Note: the PDK is modified. The flow below ran on IHP SG13G2 with a modified .lib file, in which the cells' delays, pin capacitances and power were randomly rescaled. The results are therefore not those of the original IHP SG13G2. The other PDK files (.lef, .gds, wire RC) are unchanged.

### config.mk
export PLATFORM = ihp-sg13g2
export DESIGN_NAME = tt_proj_mux_ctrl
export DESIGN_NICKNAME = d
export VERILOG_FILES = /design/src/rtl/tt_mux_pkg.sv /design/src/rtl/tt_rst_hold_cnt.sv /design/src/rtl/tt_proj_mux_ctrl.sv
export SDC_FILE = /design/constraint.sdc
export NUM_CORES = 1
export LEC_CHECK = 0
export CORE_MARGIN = 30
export CORE_UTILIZATION = 35
export CTS_CLUSTER_SIZE = 4
export DETAILED_ROUTE_END_ITERATION = 10
export DONT_BUFFER_PORTS = 1
export LIB_FILES = /design/modified/sg13g2_stdcell_typ_1p20V_25C.lib
export PLACE_DENSITY = 0.6
export RECOVER_POWER = 100
export SLEW_MARGIN = 20
export SYNTH_ARGS = -nofsm -noshare
export SYNTH_HDL_FRONTEND = slang
export SYNTH_SLANG_ARGS = --single-unit
### constraint.sdc
create_clock -name clk -period 1.7 [get_ports clk]
set_clock_uncertainty 0.1 [all_clocks]
set_input_delay 0.17 -clock clk [delete_from_list [all_inputs] [get_ports clk]]
set_output_delay 0.17 -clock clk [all_outputs]
set_load 0.05 [all_outputs]
### src/rtl/tt_mux_pkg.sv
// Shared definitions for the multi-project slot mux controller: FSM state
// encoding, packed pin-bus field offsets and sequencing constants.
package tt_mux_pkg;

    typedef enum logic [1:0] {
        ST_IDLE       = 2'd0,
        ST_SWITCH_OFF = 2'd1,
        ST_HOLD       = 2'd2,
        ST_ACTIVE     = 2'd3
    } state_t;

    // Input bus packing: {uio_in, ui_in, rst_n, clk}
    localparam int IW_CLK     = 0;
    localparam int IW_RSTN    = 1;
    localparam int IW_UI_LSB  = 2;
    localparam int IW_UI_MSB  = 9;
    localparam int IW_UIO_LSB = 10;
    localparam int IW_UIO_MSB = 17;

    // Output bus packing: {uio_oe, uio_out, uo_out}
    localparam int OW_UO_LSB  = 0;
    localparam int OW_UO_MSB  = 7;
    localparam int OW_UIO_LSB = 8;
    localparam int OW_UIO_MSB = 15;
    localparam int OW_OE_LSB  = 16;
    localparam int OW_OE_MSB  = 23;

    // Cycles spent with every slot disconnected before the new one is touched
    localparam int SWITCH_OFF_CYC = 2;

endpackage

### src/rtl/tt_rst_hold_cnt.sv
// Down-counter that times how long the newly selected project is held in
// user reset. Loading sets it to RST_HOLD-1 so that done rises on the last
// hold cycle; it stops at zero and never wraps.
module tt_rst_hold_cnt #(
    parameter int RST_HOLD = 8
) (
    input  logic clk,
    input  logic rst_n,
    input  logic load,
    input  logic dec,
    output logic done
);

    localparam int CNT_W = $clog2(RST_HOLD + 1);

    logic [CNT_W-1:0] cnt;

    // Load on entry to HOLD, then count down to zero
    always_ff @(posedge clk or negedge rst_n) begin
        if (!rst_n) begin
            cnt <= '0;
        end else if (load) begin
            cnt <= CNT_W'(RST_HOLD - 1);
        end else if (dec && (cnt != '0)) begin
            cnt <= cnt - 1'b1;
        end
    end

    assign done = (cnt == '0);

endmodule

### src/rtl/tt_proj_mux_ctrl.sv
// Multi-project slot mux controller. Routes one shared packed pin bus to one
// of N_PROJ project slots and sequences every selection change as
// disconnect -> hold new project in user reset -> go live.
// Optional build macro TT_MUX_SWITCH_CNT_EN adds an 8-bit saturating count of
// accepted selection requests on port switch_cnt.
module tt_proj_mux_ctrl
    import tt_mux_pkg::*;
#(
    parameter int N_PROJ   = 4,
    parameter int IW_W     = 18,
    parameter int OW_W     = 24,
    parameter int RST_HOLD = 8,
    parameter int SEL_W    = $clog2(N_PROJ) + 1
) (
    input  logic                     clk,
    input  logic                     rst_n,
    input  logic [SEL_W-1:0]         sel_in,
    input  logic                     sel_valid,
    output logic                     sel_ready,
    input  logic [IW_W-1:0]          iw_in,
    output logic [N_PROJ*IW_W-1:0]   iw_out,
    output logic [N_PROJ-1:0]        ena_out,
    input  logic [N_PROJ*OW_W-1:0]   ow_in,
    output logic [OW_W-1:0]          ow_out,
    output logic                     busy
`ifdef TT_MUX_SWITCH_CNT_EN
    ,
    output logic [7:0]               switch_cnt
`endif
);

    localparam int SW_W = $clog2(SWITCH_OFF_CYC);
    localparam logic [SEL_W-1:0] SEL_NONE = SEL_W'(N_PROJ);

    state_t           state;
    logic [SEL_W-1:0] nxt_sel;
    logic [SEL_W-1:0] cur_sel;
    logic [SW_W-1:0]  sw_cnt;
    logic             accept;
    logic             sw_last;
    logic             nxt_valid;
    logic             hold_load;
    logic             hold_done;
    logic [IW_W-1:0]  iw_hold;
    logic [OW_W-1:0]  ow_sel;

    assign sel_ready = (state == ST_IDLE) || (state == ST_ACTIVE);
    assign busy      = (state == ST_SWITCH_OFF) || (state == ST_HOLD);
    assign accept    = sel_valid && sel_ready;
    assign sw_last   = (sw_cnt == SW_W'(SWITCH_OFF_CYC - 1));
    assign nxt_valid = (nxt_sel < SEL_NONE);
    assign hold_load = (state == ST_SWITCH_OFF) && sw_last && nxt_valid;

    tt_rst_hold_cnt #(
        .RST_HOLD (RST_HOLD)
    ) u_hold_cnt (
        .clk   (clk),
        .rst_n (rst_n),
        .load  (hold_load),
        .dec   (state == ST_HOLD),
        .done  (hold_done)
    );

    // Selection sequencer: accept, disconnect, hold in reset, go live
    always_ff @(posedge clk or negedge rst_n) begin
        if (!rst_n) begin
            state   <= ST_IDLE;
            nxt_sel <= SEL_NONE;
            cur_sel <= SEL_NONE;
            sw_cnt  <= '0;
        end else begin
            case (state)
                ST_IDLE, ST_ACTIVE: begin
                    if (accept) begin
                        nxt_sel <= sel_in;
                        sw_cnt  <= '0;
                        state   <= ST_SWITCH_OFF;
                    end
                end
                ST_SWITCH_OFF: begin
                    if (sw_last) begin
                        if (nxt_valid) begin
                            state <= ST_HOLD;
                        end else begin
                            cur_sel <= nxt_sel;
                            state   <= ST_IDLE;
                        end
                    end else begin
                        sw_cnt <= sw_cnt + 1'b1;
                    end
                end
                ST_HOLD: begin
                    if (hold_done) begin
                        cur_sel <= nxt_sel;
                        state   <= ST_ACTIVE;
                    end
                end
                default: state <= ST_IDLE;
            endcase
        end
    end

    // Pin bus as seen by a project in HOLD: user rst_n forced low
    always_comb begin
        iw_hold          = iw_in;
        iw_hold[IW_RSTN] = 1'b0;
    end

    // Per-slot enable and input routing; unselected slots stay at zero
    always_comb begin
        ena_out = '0;
        iw_out  = '0;
        for (int k = 0; k < N_PROJ; k++) begin
            if ((state == ST_HOLD) && (nxt_sel == SEL_W'(k))) begin
                ena_out[k]                = 1'b1;
                iw_out[k*IW_W +: IW_W]    = iw_hold;
            end else if ((state == ST_ACTIVE) && (cur_sel == SEL_W'(k))) begin
                ena_out[k]                = 1'b1;
                iw_out[k*IW_W +: IW_W]    = iw_in;
            end
        end
    end

    // Select the live project's output bus
    always_comb begin
        ow_sel = '0;
        for (int k = 0; k < N_PROJ; k++) begin
            if (cur_sel == SEL_W'(k)) begin
                ow_sel = ow_in[k*OW_W +: OW_W];
            end
        end
    end

    // Registered pin output; quiet whenever no project is live
    always_ff @(posedge clk or negedge rst_n) begin
        if (!rst_n) begin
            ow_out <= '0;
        end else begin
            ow_out <= (state == ST_ACTIVE) ? ow_sel : '0;
        end
    end

`ifdef TT_MUX_SWITCH_CNT_EN
    // Saturating count of accepted selection requests
    always_ff @(posedge clk or negedge rst_n) begin
        if (!rst_n) begin
            switch_cnt <= '0;
        end else if (accept && (switch_cnt != 8'hFF)) begin
            switch_cnt <= switch_cnt + 8'd1;
        end
    end
`endif

endmodule

### ihp-sg13g2_excerpts/config.mk
# From ihp-sg13g2/config.mk (excerpt)
# A value set with ?= is a default, which the design's own settings replace.
export DONT_USE_CELLS += \
sg13g2_lgcp_1 \
sg13g2_sighold \
sg13g2_slgcp_1 \
sg13g2_dfrbp_2
export IO_PLACER_V ?= Metal2
export IO_PLACER_H ?= Metal3
export CORE_MARGIN ?= 17.5
export PLACE_DENSITY ?= 0.65
export MIN_ROUTING_LAYER    ?= Metal2
export MAX_ROUTING_LAYER    ?= Metal5
### ihp-sg13g2_excerpts/tech.lef
# From ihp-sg13g2/lef/sg13g2_tech.lef (excerpt)
LAYER Metal2
  TYPE ROUTING ;
  DIRECTION VERTICAL ;
  PITCH 0.48 ;
  WIDTH 0.20 ;
END Metal2
LAYER Metal3
  TYPE ROUTING ;
  DIRECTION HORIZONTAL ;
  PITCH 0.42 ;
  WIDTH 0.20 ;
END Metal3
LAYER Metal4
  TYPE ROUTING ;
  DIRECTION VERTICAL ;
  PITCH 0.48 ;
  WIDTH 0.20 ;
END Metal4
LAYER Metal5
  TYPE ROUTING ;
  DIRECTION HORIZONTAL ;
  PITCH 0.42 ;
  WIDTH 0.20 ;
END Metal5
# From ihp-sg13g2/lef/sg13g2_stdcell.lef (excerpt)
SITE CoreSite
  CLASS CORE ;
  SIZE 0.48 BY 3.78 ;
END CoreSite
### ihp-sg13g2_excerpts/setRC.tcl
# From ihp-sg13g2/setRC.tcl (excerpt)
# kohm/um and pF/um, for estimates until the routed wires are extracted.
set_layer_rc -layer Metal2 -resistance 2.53519E-03 -capacitance 1.69121E-04
set_layer_rc -layer Metal3 -resistance 1.54329E-03 -capacitance 1.82832E-04
set_layer_rc -layer Metal4 -resistance 6.31424E-04 -capacitance 1.66454E-04
set_layer_rc -layer Metal5 -resistance 6.84051E-04 -capacitance 8.57431E-05
set_wire_rc -signal -resistance 2.07259E-03 -capacitance 1.73072E-04
set_wire_rc -clock -resistance 2.48603E-03 -capacitance 1.44812E-04
### ihp-sg13g2_excerpts/modified/cells.lib
/* modified .lib (not the original values) */
/* Excerpt of the modified library that the flow read. It holds, for a selection of cell families,
   the type with the most total area after synthesis. Some cells of the worst setup path after
   layout are included. Delay tables are given for some arcs of that path, cut to the rows and
   columns near its slews and loads. The other tables are samples, cut to their first index points.
   Other cells, attributes and tables are omitted. */
/* /design/modified/sg13g2_stdcell_typ_1p20V_25C.lib (modified) */
library (sg13g2_stdcell_typ_1p20V_25C) {
  delay_model : table_lookup;
  capacitive_load_unit (1,pf);
  leakage_power_unit : "1pW";
  time_unit : "1ns";
  voltage_unit : "1V";
  nom_voltage : 1.2;
  power_lut_template (POWER_7x7ds1) {
    variable_1 : input_transition_time;
    variable_2 : total_output_net_capacitance;
  }
  lu_table_template (TIMING_DELAY_7x7ds1) {
    variable_1 : input_net_transition;
    variable_2 : total_output_net_capacitance;
  }
  power_lut_template (passive_POWER_7x1ds1) {
    variable_1 : input_transition_time;
  }
  cell (sg13g2_a22oi_1) {
    area : 10.8486;
    cell_leakage_power : 245.791;
    pin (Y) {
      direction : "output";
      function : "!((A1*A2)+(B1*B2))";
      timing () {
        related_pin : "A1";
        timing_sense : negative_unate;
        timing_type : combinational;
        cell_rise (TIMING_DELAY_7x7ds1) {
          index_1 ("0.0186, 0.0966");
          index_2 ("0.001, 0.0234");
          values ( \
            "0.0627273, 0.215238", \
            "0.0951525, 0.253873" \
          );
        }
      }
      internal_power () {
        related_pin : "B2";
        rise_power (POWER_7x7ds1) {
          index_1 ("0.0186, 0.0966, 0.174");
          index_2 ("0.001, 0.0234");
          values ( \
            "0.00301416, 0.00329878", \
            "0.00270571, 0.0030354", \
            "0.00276675, 0.00301279" \
          );
        }
      }
    }
    pin (A1) {
      direction : "input";
      capacitance : 0.00242082;
    }
    pin (A2) {
      direction : "input";
      capacitance : 0.00241464;
    }
    pin (B1) {
      direction : "input";
      capacitance : 0.00236954;
    }
    pin (B2) {
      direction : "input";
      capacitance : 0.002352;
    }
  }
  cell (sg13g2_and2_1) {
    area : 9.072;
    cell_leakage_power : 177.517;
    pin (X) {
      direction : "output";
      function : "(A*B)";
      timing () {
        related_pin : "A";
        timing_sense : positive_unate;
        timing_type : combinational;
        cell_rise (TIMING_DELAY_7x7ds1) {
          index_1 ("0.0186, 0.0966, 0.174");
          index_2 ("0.001, 0.0234, 0.039");
          values ( \
            "0.079557, 0.162098, 0.214542", \
            "0.118185, 0.201894, 0.254246", \
            "0.143533, 0.228234, 0.280858" \
          );
        }
      }
      internal_power () {
        related_pin : "B";
        rise_power (POWER_7x7ds1) {
          index_1 ("0.0186, 0.0966, 0.174");
          index_2 ("0.001, 0.0234, 0.039");
          values ( \
            "0.0156542, 0.0164604, 0.0164651", \
            "0.0151603, 0.015882, 0.016075", \
            "0.0150703, 0.015672, 0.0157416" \
          );
        }
      }
    }
    pin (A) {
      direction : "input";
      capacitance : 0.00269511;
    }
    pin (B) {
      direction : "input";
      capacitance : 0.00268829;
    }
  }
  cell (sg13g2_buf_16) {
    area : 45.36;
    pin (X) {
      direction : "output";
      function : "A";
      timing () {
        related_pin : "A";
        timing_sense : positive_unate;
        timing_type : combinational;
        cell_fall (TIMING_DELAY_7x7ds1) {
          index_1 ("0.0186, 0.0966");
          index_2 ("0.001, 0.3744, 0.624");
          values ( \
            "0.0864784, 0.177497, 0.226477", \
            "0.137215, 0.230007, 0.278866" \
          );
        }
      }
    }
    pin (A) {
      direction : "input";
      capacitance : 0.0173909;
    }
  }
  cell (sg13g2_buf_2) {
    area : 9.072;
    pin (X) {
      direction : "output";
      function : "A";
      timing () {
        related_pin : "A";
        timing_sense : positive_unate;
        timing_type : combinational;
        cell_rise (TIMING_DELAY_7x7ds1) {
          index_1 ("0.0186, 0.0966");
          index_2 ("0.001, 0.0468");
          values ( \
            "0.0768136, 0.172897", \
            "0.128107, 0.225671" \
          );
        }
      }
    }
    pin (A) {
      direction : "input";
      capacitance : 0.00267165;
    }
  }
  cell (sg13g2_buf_4) {
    area : 14.5152;
    cell_leakage_power : 647.72;
    pin (X) {
      direction : "output";
      function : "A";
    }
    pin (A) {
      direction : "input";
      capacitance : 0.00377619;
    }
  }
  cell (sg13g2_buf_8) {
    area : 23.5872;
    pin (X) {
      direction : "output";
      function : "A";
      timing () {
        related_pin : "A";
        timing_sense : positive_unate;
        timing_type : combinational;
        cell_rise (TIMING_DELAY_7x7ds1) {
          index_1 ("0.0186, 0.0966, 0.174");
          index_2 ("0.001, 0.1872");
          values ( \
            "0.0765424, 0.176334", \
            "0.12834, 0.229742", \
            "0.162038, 0.266131" \
          );
        }
      }
    }
    pin (A) {
      direction : "input";
      capacitance : 0.0087371;
    }
  }
  cell (sg13g2_dfrbpq_1) {
    area : 48.9888;
    cell_leakage_power : 857.667;
    pin (Q) {
      direction : "output";
      function : "IQ";
    }
    pin (CLK) {
      direction : "input";
      capacitance : 0.0025758;
      internal_power () {
        rise_power (passive_POWER_7x1ds1) {
          index_1 ("0.0186, 0.0966");
          values ( \
            "0.0162388, 0.0156709" \
          );
        }
      }
    }
    pin (D) {
      direction : "input";
      capacitance : 0.00132025;
    }
    pin (RESET_B) {
      direction : "input";
      capacitance : 0.00473059;
    }
    ff (IQ,IQN) {
      clear : "RESET_B'";
      clocked_on : "CLK";
      next_state : "D";
    }
  }
  cell (sg13g2_dfrbpq_2) {
    area : 50.8032;
    pin (Q) {
      direction : "output";
      function : "IQ";
      timing () {
        related_pin : "CLK";
        timing_sense : non_unate;
        timing_type : rising_edge;
        cell_rise (TIMING_DELAY_7x7ds1) {
          index_1 ("0.0186, 0.0966, 0.174");
          index_2 ("0.001, 0.0468");
          values ( \
            "0.236145, 0.337335", \
            "0.289089, 0.390267", \
            "0.325308, 0.426463" \
          );
        }
      }
    }
    pin (CLK) {
      direction : "input";
      capacitance : 0.00258453;
    }
    pin (D) {
      direction : "input";
      capacitance : 0.00132365;
    }
    pin (RESET_B) {
      direction : "input";
      capacitance : 0.00477157;
    }
    ff (IQ,IQN) {
      clear : "RESET_B'";
      clocked_on : "CLK";
      next_state : "D";
    }
  }
  cell (sg13g2_inv_1) {
    area : 5.4432;
    cell_leakage_power : 82.5342;
    pin (Y) {
      direction : "output";
      function : "!(A)";
      timing () {
        related_pin : "A";
        timing_sense : negative_unate;
        timing_type : combinational;
        cell_rise (TIMING_DELAY_7x7ds1) {
          index_1 ("0.0186, 0.0966");
          index_2 ("0.001, 0.0234");
          values ( \
            "0.0168631, 0.0696155", \
            "0.0326634, 0.104451" \
          );
        }
      }
    }
    pin (A) {
      direction : "input";
      capacitance : 0.00232263;
    }
  }
  cell (sg13g2_mux2_1) {
    area : 18.144;
    cell_leakage_power : 391.679;
    pin (X) {
      direction : "output";
      function : "(!S*A0)+(S*A1)";
      timing () {
        related_pin : "A0";
        timing_sense : positive_unate;
        timing_type : combinational;
        cell_rise (TIMING_DELAY_7x7ds1) {
          index_1 ("0.0186, 0.0966, 0.174");
          index_2 ("0.001, 0.0234, 0.039");
          values ( \
            "0.0707639, 0.134018, 0.173778", \
            "0.102573, 0.166126, 0.205972", \
            "0.12422, 0.188572, 0.228546" \
          );
        }
      }
    }
    pin (A0) {
      direction : "input";
      capacitance : 0.00219663;
    }
    pin (A1) {
      direction : "input";
      capacitance : 0.00227884;
    }
    pin (S) {
      direction : "input";
      capacitance : 0.00398974;
    }
  }
  cell (sg13g2_nand2_1) {
    area : 7.2576;
    cell_leakage_power : 83.683;
    pin (Y) {
      direction : "output";
      function : "!(A*B)";
    }
    pin (A) {
      direction : "input";
      capacitance : 0.00227988;
    }
    pin (B) {
      direction : "input";
      capacitance : 0.00235271;
    }
  }
  cell (sg13g2_nand2_2) {
    area : 10.8864;
    pin (Y) {
      direction : "output";
      function : "!(A*B)";
      timing () {
        related_pin : "B";
        timing_sense : negative_unate;
        timing_type : combinational;
        cell_fall (TIMING_DELAY_7x7ds1) {
          index_1 ("0.0186, 0.0966, 0.174");
          index_2 ("0.001, 0.0468");
          values ( \
            "0.0301858, 0.119867", \
            "0.0516199, 0.153138", \
            "0.0636537, 0.181533" \
          );
        }
      }
    }
    pin (A) {
      direction : "input";
      capacitance : 0.00441738;
    }
    pin (B) {
      direction : "input";
      capacitance : 0.00451337;
    }
  }
  cell (sg13g2_nand2b_1) {
    area : 9.072;
    pin (Y) {
      direction : "output";
      function : "!(!A_N*B)";
      timing () {
        related_pin : "A_N";
        timing_sense : positive_unate;
        timing_type : combinational;
        cell_fall (TIMING_DELAY_7x7ds1) {
          index_1 ("0.0186, 0.0966");
          index_2 ("0.001, 0.0234");
          values ( \
            "0.0563853, 0.142817", \
            "0.0853723, 0.172338" \
          );
        }
      }
    }
    pin (A_N) {
      direction : "input";
      capacitance : 0.00177132;
    }
    pin (B) {
      direction : "input";
      capacitance : 0.00239004;
    }
  }
  cell (sg13g2_nor2b_1) {
    area : 9.072;
    cell_leakage_power : 144.586;
    pin (Y) {
      direction : "output";
      function : "!(A+!B_N)";
      timing () {
        related_pin : "A";
        timing_sense : negative_unate;
        timing_type : combinational;
        cell_rise (TIMING_DELAY_7x7ds1) {
          index_1 ("0.0186, 0.0966");
          index_2 ("0.001, 0.0234");
          values ( \
            "0.0501572, 0.238685", \
            "0.0827208, 0.288771" \
          );
        }
      }
    }
    pin (A) {
      direction : "input";
      capacitance : 0.00280654;
    }
    pin (B_N) {
      direction : "input";
      capacitance : 0.00217529;
    }
  }
  cell (sg13g2_o21ai_1) {
    area : 9.072;
    cell_leakage_power : 160.833;
    pin (Y) {
      direction : "output";
      function : "!((A1+A2)*B1)";
      timing () {
        related_pin : "A1";
        timing_sense : negative_unate;
        timing_type : combinational;
        cell_rise (TIMING_DELAY_7x7ds1) {
          index_1 ("0.0186, 0.0966");
          index_2 ("0.001, 0.0234, 0.039");
          values ( \
            "0.0634994, 0.212446, 0.314435", \
            "0.0905809, 0.24323, 0.345488" \
          );
        }
      }
    }
    pin (A1) {
      direction : "input";
      capacitance : 0.00296696;
    }
    pin (A2) {
      direction : "input";
      capacitance : 0.00293973;
    }
    pin (B1) {
      direction : "input";
      capacitance : 0.00282447;
    }
  }
  cell (sg13g2_or4_1) {
    area : 14.5152;
    cell_leakage_power : 130.314;
    pin (X) {
      direction : "output";
      function : "(A+B+C+D)";
      timing () {
        related_pin : "A";
        timing_sense : positive_unate;
        timing_type : combinational;
        cell_rise (TIMING_DELAY_7x7ds1) {
          index_1 ("0.0186, 0.0966");
          index_2 ("0.001, 0.0234");
          values ( \
            "0.0857885, 0.174233", \
            "0.1405, 0.22875" \
          );
        }
      }
    }
    pin (A) {
      direction : "input";
      capacitance : 0.00209616;
    }
    pin (B) {
      direction : "input";
      capacitance : 0.00202269;
    }
    pin (C) {
      direction : "input";
      capacitance : 0.00199616;
    }
    pin (D) {
      direction : "input";
      capacitance : 0.00192965;
    }
  }
  cell (sg13g2_xnor2_1) {
    area : 14.5152;
    cell_leakage_power : 231.773;
    pin (Y) {
      direction : "output";
      function : "!(A^B)";
      timing () {
        related_pin : "A";
        timing_sense : non_unate;
        timing_type : combinational;
        cell_rise (TIMING_DELAY_7x7ds1) {
          index_1 ("0.0186, 0.0966");
          index_2 ("0.001, 0.0234");
          values ( \
            "0.0527642, 0.180823", \
            "0.0794797, 0.212026" \
          );
        }
      }
    }
    pin (A) {
      direction : "input";
      capacitance : 0.00444121;
    }
    pin (B) {
      direction : "input";
      capacitance : 0.00401976;
    }
  }
}
Results with the modified .lib:
The excerpt's cells in the synthesized netlist

Instances and area:

| library cell                  | count | total area (um2) |
|---|---|---|
| dfrbpq_1                      | 37    | 1812.6 |
| and2_1                        | 76    | 689.5 |
| a22oi_1                       | 49    | 531.6 |
| o21ai_1                       | 58    | 526.2 |
| nand2_1                       | 56    | 406.4 |
| buf_4                         | 17    | 246.8 |
| or4_1                         | 17    | 246.8 |
| nor2b_1                       | 25    | 226.8 |
| buf_2                         | 20    | 181.4 |
| buf_16                        | 3     | 136.1 |
| inv_1                         | 25    | 136.1 |
| mux2_1                        | 5     | 90.7 |
| buf_8                         | 3     | 70.8 |
| nand2b_1                      | 4     | 36.3 |
| xnor2_1                       | 1     | 14.5 |
| nand2_2                       | 1     | 10.9 |
| types not in the excerpt (15) | 131   | 1311.8 |
| total                         | 528   | 6675.1 |

Worst setup path after layout, arc by arc

With extracted wires. A load is pins plus wire; the timer also models wire resistance, so a delay can differ from the table's value at that load.

Kind: flip-flop to output port
Clock arrival at the launching flip-flop: 0.3190 ns

Arc by arc:

| library cell | arc      | transitions  | wire delay to the input (ns) | input transition (ns) | fanout | load capacitance (pF) | arc delay (ns) | output arrival (ns) |
|---|---|---|---|---|---|---|---|---|
| dfrbpq_2     | CLK -> Q | rise -> rise | 0.0000                       | 0.0550                | 4      | 0.0201                | 0.3031         | 0.6221 |
| buf_2        | A -> X   | rise -> rise | 0.0002                       | 0.0748                | 2      | 0.0170                | 0.1476         | 0.7699 |
| buf_8        | A -> X   | rise -> rise | 0.0003                       | 0.0635                | 1      | 0.0108                | 0.1116         | 0.8818 |
| nand2_2      | B -> Y   | rise -> fall | 0.0002                       | 0.0290                | 2      | 0.0100                | 0.0509         | 0.9329 |
| nand2b_1     | A_N -> Y | fall -> fall | 0.0001                       | 0.0396                | 1      | 0.0112                | 0.1035         | 1.0365 |
| buf_8        | A -> X   | fall -> fall | 0.0001                       | 0.0736                | 8      | 0.0738                | 0.1569         | 1.1935 |
| buf_16       | A -> X   | fall -> fall | 0.0012                       | 0.0592                | 7      | 0.0307                | 0.1201         | 1.3149 |
| o21ai_1      | A1 -> Y  | fall -> rise | 0.0001                       | 0.0314                | 1      | 0.0145                | 0.1581         | 1.4732 |
| buf_8        | A -> X   | rise -> rise | 0.0003                       | 0.1639                | 1      | 0.0557                | 0.1876         | 1.6611 |

Arrival time: 1.6622 ns
Data required time: 1.4300 ns
Setup slack: -0.2322 ns

Results with the modified .lib:
==> summary.md <==
| Metric | Value |
|---|---|
| Status | `finished with violations` |
| Violated checks | `max-fanout violations, negative setup slack` |
| Crit path arrival time | `between 1.5 and 2 ns` |
| Clock latency on the worst-skew pair | `0.33 ns` |
| # diodes | `0` |
| Final Hold Viols | `0` |
| Non-Filler Instances | `just under 700` |
| Mapped Cells | `between 500 and 600` |
| Seq/Total Area, Yosys | `a little over a quarter` |
| Crit path capture type | `output port` |
| RSZ-0062 raised after global routing | `yes` |
| Synthesis-to-finish area growth | `42.6%` |
| Final min period | `approximately 1.9 ns` |
| Final non-filler cell area | `about 0.0095 mm^2` |
| # IOs | `222` |
| Htree depth | `3` |
| Most frequent cells in the layout | `buf_8 (92), and2_1 (75), buf_1 (66)` |
| Synth top area cells | `dfrbpq_1 (27%), and2_1 (10%), a22oi_1 (8.0%)` |
| Initial antenna violation count | `0` |
| Worst-path fanout max | `8` |
| Largest net degree at the start of global routing | `38` |
| Compound-gate portion of the synthesized area | `23.2%` |
| Via count | `4348` |
| Via density per instance | `about 6.4` |
| Proportion of netlist area held by the largest area contributor | `about 27%` |
| Avg Cell Area, Syn | `between 10 and 15 um^2` |
| Tapcells inserted | `0` |
| Final setup fails | `between 70 and 80` |
| Initial core utilization | `a little over a third` |
| Crit-path slowest cell | `dfrbpq_2` |
| WL per Instance | `approximately 36 um` |
| Worst-path cell chain | `buf_2, buf_8, nand2_2, nand2b_1, buf_8, buf_16, o21ai_1, buf_8` |
| Final wirelength | `about 24000 um` |
| Layout Nets | `about 800` |
| Row Count | `36` |
| DIE AREA | `0.0393 mm^2` |
| Pins over their fanout limit | `1` |
| CTS tree | `done` |
| Final Util | `around half` |
| Fin. max-slew vios | `0` |
| Xor and xnor area share after synthesis | `less than 1%` |
| Worst min path class | `in2reg` |
| Final hold slack | `0.0120 ns` |
| Fmax | `~520 MHz` |
| Simple-gate area share of the yosys netlist | `about a third` |
| Metal4 wire length | `around 650 um` |
| Post-synthesis mux area share | `between 1 and 1.5%` |
| Drc violations | `0` |
| Initial DRC count | `296` |
| Drt first pass iters | `5` |
| Final TNS setup | `-10.94 ns` |
| Die Span Y | `slightly below 200 um` |
| Main combinational cell family by area after synthesis | `simple AND/OR/NAND/NOR gates` |
| Yosys Warn Count | `1` |
| CTS max path bufs | `2` |
| Worst-Margin Slew | `0.708 ns` |
| Routed length on Metal2 | `roughly 11000 um` |
| Clock root cell | `buf_4` |
| Slew headroom | `between 70% and 80%` |
| Post-route ant nets | `0` |
| GRT overflow | `0` |
| Share of cells above drive strength 1 | `25.9%` |
| First-pass GRT wire length | `approximately 34000 um` |
| CP most frequent cell | `buf_8` |
| Setup CP Type | `reg2out` |
| #FFs+latches synth | `37` |
| Max-cap violations | `0` |
| Clock-pin slew on the worst setup and hold paths | `about 0.06 ns` |
| Inst Count DP | `627` |
| Vias in the first global route | `between 4000 and 5000` |
| Max VDD drop | `6.33 mV` |
| Leakage power total | `1100 nW` |
| Critical Path Source Type | `flop` |
| PnR worst setup slack | `-0.232 ns` |
| DP HPWL | `20000 um` |
| Synth unique cells | `31` |
| Gpl congestion | `0.644` |
| Port bufs | `0` |
| Fillers | `1116` |
| Critical Path Max Stage Delay | `0.30 ns` |
| Dpl cell area | `about 0.0083 mm^2` |
| CTS Buf Count | `9` |
| Die outline width | `198 um` |
| Placeable Area | `0.0187 mm^2` |
| Worst EP required | `about 1.4 ns` |
| Power Density | `between 500 and 600 mW/mm^2` |
| Library cell with the largest summed area after synthesis | `dfrbpq_1` |
| Routed wl Metal3 | `between 10000 and 15000 um` |
| CTS Sinks | `37` |
| Mapped Area | `around 0.0067 mm^2` |
| Total Routing Usage GR | `~7.9%` |
| Syn nets | `roughly 650` |
| Period utilization | `114%` |
| Leading cell type in the layout, fill and taps excluded | `buf_8` |
[kinds of logic (layout without fill, tap and decap cells)]
logic type             after synthesis  after routing
XOR/XNOR                             1              1
buffers and inverters               86            241
flip-flops                          37             37
multiplexers                         5              5
AND/OR/NAND/NOR                    245            245
AO/OA/AOI/OAI                      154            154
[worst max-delay path, delay by kind of cell (launching register included)]
kind	cells	cell delay [ns]
AND/OR/NAND/NOR	2	0.15
AO/OA/AOI/OAI	1	0.16
buffers and inverters	5	0.73
flip-flops	1	0.30
[what timing repair did]
item                       4_1_cts  5_1_grt
setup buffers                   26        4
hold endpoints to repair        47       39
pin swaps                       48       25
hold buffers                    10        4
setup endpoints to repair       76       85
resized for setup               74       22
[layer usage]
metal,vias to the layer above,GRT usage [%],part of all wire [%]
Metal5,-,0,0
Metal4,0,0,2.6
Metal3,139,14.3,52
Metal2,2058,17.5,45
Metal1,2151,-,-
[final cells by class]
type / instances / area (um^2) / area share (%)
Clock buffer: 12 / 158 / 1.66
Sequential cell: 37 / 1820 / 19.2
Multi-Input combinational cell: 405 / 4060 / 42.7
Inverter: 25 / 136 / 1.43
Timing Repair Buffer: 204 / 3340 / 35.1
[registers in the layout, indices dropped and copies added (netlist names)]
signal and count:
nxt_sel 3, cur_sel 3, sw_cnt 1, state 2, ow_out 24, u_hold_cnt.cnt 4
[stage by stage]
stage / setup WS [ns] / total power, mW
final: -0.232 / 5.21
after global routing: -0.329 / 5.40
after CTS: -0.160 / 5.07
after detailed placement: -0.00147 / 4.00
after global placement: 0.0480 / 3.96
after floorplan: 0.0873 / 3.58
[path summary, 6_finish.rpt]
| check | from | to | slack, ns | cells past startpoint |
|---|---|---|---|---|
| setup reg to reg | state[1] | nxt_sel[2] | -0.04 | 6 |
| max in group asynchronous | rst_n | ow_out[17] | 0.25 | 2 |
| setup / recovery | state[1] | iw_out[47] | -0.23 | 8 |
| min in group asynchronous | rst_n | cur_sel[1] | 1.20 | 2 |
| hold reg to reg | u_hold_cnt.cnt[3] | u_hold_cnt.cnt[3] | 0.31 | 2 |
| hold / removal | ow_in[78] | ow_out[6] | 0.01 | 3 |
[synth_stat cells]
library cell and instances:
nor2b_2 2, a22oi_1 49, inv_1 25, nor2_1 6
dfrbpq_1 37, nand2b_1 4, buf_2 20, or3_1 19
nand2_1 56, buf_4 17, nor2b_1 25, nor2_2 1
nand4_1 1, a21oi_1 34, buf_16 3, and2_1 76
nor4_2 1, xnor2_1 1, a21o_1 4, mux2_1 5
and3_1 1, nor3_1 8, a21oi_2 9, buf_8 3
nand3b_1 2, buf_1 18, or4_1 17, o21ai_1 58
or2_1 3, nand3_1 22, nand2_2 1
[power breakdown]
group | internal [mW] | switching [mW]
clock network | 0.392 | 0.208
registers | 1.99 | 0.0990
logic | 1.43 | 1.09
total | 3.81 | 1.39
Note: power is estimated with default switching activity, not from simulation.
